--- config.mk ---
export PLATFORM = ihp-sg13g2
export DESIGN_NAME = reg_alu_seq
export DESIGN_NICKNAME = d
export VERILOG_FILES = /design/src/rtl/reg_alu_seq.sv
export SDC_FILE = /design/constraint.sdc
export NUM_CORES = 2
export LEC_CHECK = 0
export CORE_UTILIZATION = 50
export DETAILED_ROUTE_END_ITERATION = 7
export DONT_BUFFER_PORTS = 1
export PLACE_DENSITY = 0.67
export SYNTH_ARGS = -nofsm -noshare
export SYNTH_HDL_FRONTEND = slang
export SYNTH_SLANG_ARGS = --single-unit
--- constraint.sdc ---
create_clock -name clk -period 4.8 [get_ports clk]
set_input_delay 0.72 -clock clk [delete_from_list [all_inputs] [get_ports clk]]
set_output_delay 0.72 -clock clk [all_outputs]
set_load 0.01 [all_outputs]
--- src/rtl/reg_alu_seq.sv ---
// Register file with a fused ALU and a RR -> EX -> WB phase sequencer behind a start/busy/done handshake.
// Define REG_ALU_DBG_EN to add the combinational dbg_addr/dbg_data register peek port.
module reg_alu_seq #(
    parameter int unsigned DATA_W   = 32,
    parameter int unsigned ADDR_W   = 5,
    parameter bit          ZERO_REG = 1'b1
) (
    input  logic              clk,
    input  logic              rst,
    input  logic              start,
    input  logic [3:0]        alu_op,
    input  logic [ADDR_W-1:0] r_addr_a,
    input  logic [ADDR_W-1:0] r_addr_b,
    input  logic [ADDR_W-1:0] w_addr,
    input  logic              reg_write,
    input  logic              imm_sel,
    input  logic [DATA_W-1:0] imm,
    output logic              busy,
    output logic              done,
    output logic [DATA_W-1:0] result,
`ifdef REG_ALU_DBG_EN
    output logic [3:0]        fr,
    input  logic [ADDR_W-1:0] dbg_addr,
    output logic [DATA_W-1:0] dbg_data
`else
    output logic [3:0]        fr
`endif
);

    localparam int unsigned DEPTH = 2 ** ADDR_W;
    localparam int unsigned SH_W  = $clog2(DATA_W);
    localparam int unsigned MSB   = DATA_W - 1;

    typedef enum logic [1:0] {
        S_IDLE = 2'd0,
        S_RR   = 2'd1,
        S_EX   = 2'd2,
        S_WB   = 2'd3
    } state_t;

    state_t state, state_nx;
    logic   accept;

    logic [DATA_W-1:0] regs [DEPTH];

    logic [3:0]        cmd_op;
    logic [ADDR_W-1:0] cmd_a, cmd_b, cmd_w;
    logic              cmd_we, cmd_imm_sel;
    logic [DATA_W-1:0] cmd_imm;
    logic [DATA_W-1:0] op_a, op_b;

    logic [DATA_W-1:0] rd_a, rd_b;
    logic [DATA_W-1:0] alu_f;
    logic [3:0]        alu_fr;
    logic [DATA_W:0]   add_w, sub_w;
    logic              alu_cf, alu_of;
    logic              wb_en;

    // State register
    always_ff @(posedge clk) begin
        if (rst) state <= S_IDLE;
        else     state <= state_nx;
    end

    // Next-state: each phase lasts one cycle; start only counts in IDLE
    always_comb begin
        state_nx = state;
        accept   = 1'b0;
        case (state)
            S_IDLE: if (start) begin
                accept   = 1'b1;
                state_nx = S_RR;
            end
            S_RR:    state_nx = S_EX;
            S_EX:    state_nx = S_WB;
            S_WB:    state_nx = S_IDLE;
            default: state_nx = S_IDLE;
        endcase
    end

    // Register-file reads, with address 0 hard-wired to zero when enabled
    always_comb begin
        rd_a = ((ZERO_REG != 1'b0) && (cmd_a == '0)) ? '0 : regs[cmd_a];
        rd_b = ((ZERO_REG != 1'b0) && (cmd_b == '0)) ? '0 : regs[cmd_b];
    end

    // ALU and flags on the latched operands
    always_comb begin
        alu_f  = '0;
        alu_cf = 1'b0;
        alu_of = 1'b0;
        add_w  = {1'b0, op_a} + {1'b0, op_b};
        sub_w  = {1'b0, op_a} - {1'b0, op_b};
        case (cmd_op)
            4'd0: begin
                alu_f  = add_w[MSB:0];
                alu_cf = add_w[DATA_W];
                alu_of = (op_a[MSB] == op_b[MSB]) && (add_w[MSB] != op_a[MSB]);
            end
            4'd1: begin
                alu_f  = sub_w[MSB:0];
                alu_cf = sub_w[DATA_W];
                alu_of = (op_a[MSB] != op_b[MSB]) && (sub_w[MSB] != op_a[MSB]);
            end
            4'd2:    alu_f = op_a & op_b;
            4'd3:    alu_f = op_a | op_b;
            4'd4:    alu_f = op_a ^ op_b;
            4'd5:    alu_f = ~(op_a | op_b);
            4'd6:    alu_f = DATA_W'($signed(op_a) < $signed(op_b));
            4'd7:    alu_f = op_a << op_b[SH_W-1:0];
            default: alu_f = '0;
        endcase
        alu_fr = {(alu_f == '0), alu_cf, alu_of, alu_f[MSB]};
    end

    assign wb_en = (state == S_WB) && cmd_we && !((ZERO_REG != 1'b0) && (cmd_w == '0));

    // Command capture, operand/result latches, write-back and handshake outputs
    always_ff @(posedge clk) begin
        if (rst) begin
            cmd_op      <= '0;
            cmd_a       <= '0;
            cmd_b       <= '0;
            cmd_w       <= '0;
            cmd_we      <= 1'b0;
            cmd_imm_sel <= 1'b0;
            cmd_imm     <= '0;
            op_a        <= '0;
            op_b        <= '0;
            result      <= '0;
            fr          <= '0;
            busy        <= 1'b0;
            done        <= 1'b0;
            for (int i = 0; i < int'(DEPTH); i++) regs[i] <= '0;
        end else begin
            busy <= (state_nx != S_IDLE);
            done <= (state == S_WB);
            if (accept) begin
                cmd_op      <= alu_op;
                cmd_a       <= r_addr_a;
                cmd_b       <= r_addr_b;
                cmd_w       <= w_addr;
                cmd_we      <= reg_write;
                cmd_imm_sel <= imm_sel;
                cmd_imm     <= imm;
            end
            if (state == S_RR) begin
                op_a <= rd_a;
                op_b <= rd_b;
            end
            if ((state == S_EX) && !cmd_imm_sel) begin
                result <= alu_f;
                fr     <= alu_fr;
            end
            if (wb_en) regs[cmd_w] <= cmd_imm_sel ? cmd_imm : result;
        end
    end

`ifdef REG_ALU_DBG_EN
    // Display peek, independent of the sequencer
    assign dbg_data = ((ZERO_REG != 1'b0) && (dbg_addr == '0)) ? '0 : regs[dbg_addr];
`endif

endmodule

==> results.md <==
- Outcome: finished with violations
- Failing checks: fanout limit
- Worst slew pin tran: 1.09 ns
- # Post-CTS Setup Buffers: 0
- Number of well taps: 0
- Root buf cell: buf_16
- Final setup violation count: 0
- Fin crit share: between 70% and 80%
- DRC violation count after routing: 0
- Hold/Removal Path Class: register to register
- Clk pin slew, worst setup/hold paths: 0.03 ns
- Post-route ant nets: 0
- PD cells: 172 nW/um^2
- GRT Util Overall: roughly 14%
- Synth area leaders: dfrbpq_1 46%, mux4_1 18%, o21ai_1 8.6%
- CTS tree: done
- Number of gates resized after CTS: 0
- Filler cell count: about 12000
- Mapped Area: 123000 sq um
- Dominant cell type by area after synthesis: dfrbpq_1
- Yosys warns: 1
- Post-synthesis sequential area ratio: 46.1%
- Most used cell, CP: o21ai_1
- Hold Path Depth: 2
- Vias per inst: 7.22
- Core footprint: 243000 sq um
- Die width: roughly 530 microns
- Primary FF master, synth: dfrbpq_1
- Final-report max-slew violation count: 0
- Drt total wl: 319000 microns
- Synth cell count leaders: 1167 x o21ai_1, 1158 x dfrbpq_1, 1022 x nand3_1
- FMAX: approximately 280 MHz
- Worst R2R Path Depth: 16
- Slowest cell on crit path: nand3_1
- Initial antenna violation count: 3
- Min-delay src: regs[16][5]
- Critical R2R Launch: op_b[1]
- Vias in the first global route: approximately 56000
- WP data required: 5.11 ns
- Wire length per cell: 39.5 microns
- Final setup TNS: 0 ns
- Chip height: 531 microns
- Max cap viols: 0
- Tmin final: 3.54 ns
- Worst-path maximum fanout: 8
- Clock Sinks: approximately 1200
- Worst Hold End: regs[16][5]
- Net count, final: 8126
- CTS buffer count: 194
- Most numerous cell in the Yosys netlist: o21ai_1
- Crit path capture type: register
- Slew HR: 56.7%
- Worst Setup Path Type: register to register
- Post-Syn Instances: 6566
- Final Util: 58.1%
- Max-fanout violation count: 1
- Crit path max-delay family: compound AO/OA/AOI/OAI gates
- Buf+Inv Stages, Crit Path: 1
- Crit start category: register
- First-pass GRT wire length: 461000 microns
- Starting Density: around 51%
- Placed cell count: between 7000 and 8000
- DR pass1 iterations: 7
- VDD IR max: about 0.0049 V
- Non-Filler Instances: around 8100
- Worst path arrival time: 3.85 ns
- Initial DRC count: between 4000 and 5000
- Via count: 58400
- PortBufs: 0
- Grt ovf: 0
- Longest Clk Path Bufs: 4
- Routability cong.: between 0.5 and 0.6
- H-tree depth: 5
- Synth cell types: 42
- Yosys reg bits: 1158
- Latest clock arrival within the worst-skew pair: ~0.44 ns
- FF-to-FF setup slack: 1.26 ns
- IO Pins: 94
- DP Wirelength: approximately 250000 microns
- RSZ-0062 raised after global routing: no
- Largest net degree at the start of global routing: roughly 140
- Worst-path cell chain: buf_1 -> nor2_2 -> o21ai_1 -> a221oi_1 -> o21ai_1 -> or3_1 -> nand3_1 -> a21o_2 -> a221oi_1 -> o21ai_1 -> a221oi_1 -> or3_1 -> mux2_1 -> nor4_2 -> nand4_1 -> o21ai_1
- Total Power: ~24 mW
- Die area: between 200000 and 300000 sq um
- Crit path largest cell delay: 0.34 ns
- R2r endpoint: fr[3]
- Post-route clock skew: about 0.027 ns
- Layout area overhead: 15.1%
- Site row count: 130
- Hold_buf cts: 0
- Top-area cell type share of the netlist area: between 40% and 50%
- N_diodes: 0
- Fraction of layout cells with a size suffix above 1: under 10%
- Avg Cell Area, Syn: 18.7 sq um
- Leakage power: 7170 nW
- Final Hold Fails: 0
==> per-layer routing <==
metal   GRT usage, %  vias up  wire length (microns)
Metal5             0        -                    642
Metal3          23.2     2630                 144000
Metal4         0.946       72                  21200
Metal2          33.6    28000                 154000
Metal1             -    27600                      -
==> worst max path at each step <==
| stage | from | end | slack (ns) | depth (start not counted) |
|---|---|---|---|---|
| after floorplan | op_b[19] | fr[3] | 2.25 | 22 |
| after global placement | op_b[1] | fr[3] | 1.40 | 16 |
| after detailed placement | op_b[2] | fr[3] | 1.35 | 16 |
| after CTS | op_b[1] | fr[3] | 1.34 | 16 |
| after global routing | op_b[2] | fr[3] | 1.05 | 14 |
| final | op_b[1] | fr[3] | 1.26 | 16 |
==> stage by stage <==
| step | setup slack [ns] | hold slack (ns) | area (sq um) |
|---|---|---|---|
| 6_report | 1.26 | 0.297 | 142000 |
| 5_1_grt | 1.05 | 0.223 | 142000 |
| 4_1_cts | 1.34 | 0.242 | 142000 |
| 3_5_place_dp | 1.35 | 0.292 | 132000 |
| 3_3_place_gp | 1.40 | 0.285 | 132000 |
| 2_1_floorplan | 2.25 | 0.276 | 131000 |
==> registers in the layout, summed over array words and instances, names as in the netlist, named ones only <==
register and cells:
cmd_w 5, result 31, cmd_a 5, regs 992
cmd_b 5, cmd_we 1, done 1, cmd_imm_sel 1
fr 4, busy 1, op_a 32, state 2
cmd_op 4, cmd_imm 32, op_b 32
==> report_power, final <==
group	switching (mW)	internal, mW
logic	0.843	0.818
clock network	3.19	6.33
registers	0.0587	13.1
total	4.09	20.3
==> placed cells by master, fill, tap and decap left out, types with 4 or more instances in the layout <==
cell type,count
nor3_1,56
mux2_1,195
nand2b_1,38
a21oi_1,254
and3_1,17
nor4_2,5
or3_1,11
nor4_1,23
and4_1,5
inv_1,135
o21ai_1,1167
buf_1,1012
a22oi_1,176
inv_2,7
nand3b_1,7
mux4_1,572
buf_2,24
a21o_1,39
xor2_1,21
buf_16,209
a221oi_1,46
nor2_1,229
nand2_1,310
nand4_1,16
nor2b_1,56
dfrbpq_1,1158
nand3_1,1022
a21oi_2,4
or2_1,15
and2_1,39
tiehi,1158
xnor2_1,39
==> logic make-up after synthesis <==
group	Yosys count	share of synthesized area, %
buffers and inverters	1029	6.27
flip-flops	1158	46.1
AND/OR/NAND/NOR	1864	13.2
XOR/XNOR	60	0.708
AO/OA/AOI/OAI	1687	13.0
multiplexers	767	20.6
other	1	0.00590
==> worst min-delay path: cells and delay by family, from the launching register on <==
| kind | cells | cell delay [ns] |
|---|---|---|
| AO/OA/AOI/OAI | 1 | 0.04 |
| AND/OR/NAND/NOR | 1 | 0.04 |
| flip-flops | 1 | 0.18 |
==> final cells by class <==
cell class              count  area (sq um)  area share, %
clock inverters             1          7.26        0.00513
multi-input cells        4378         58500           41.4
inverters                 141           778          0.550
tie cells                1158          8400           5.94
flip-flops and latches   1158         56700           40.1
clock buffers             209          9480           6.70
repair buffers           1039          7610           5.37
Note: power is estimated with default switching activity, not from simulation.
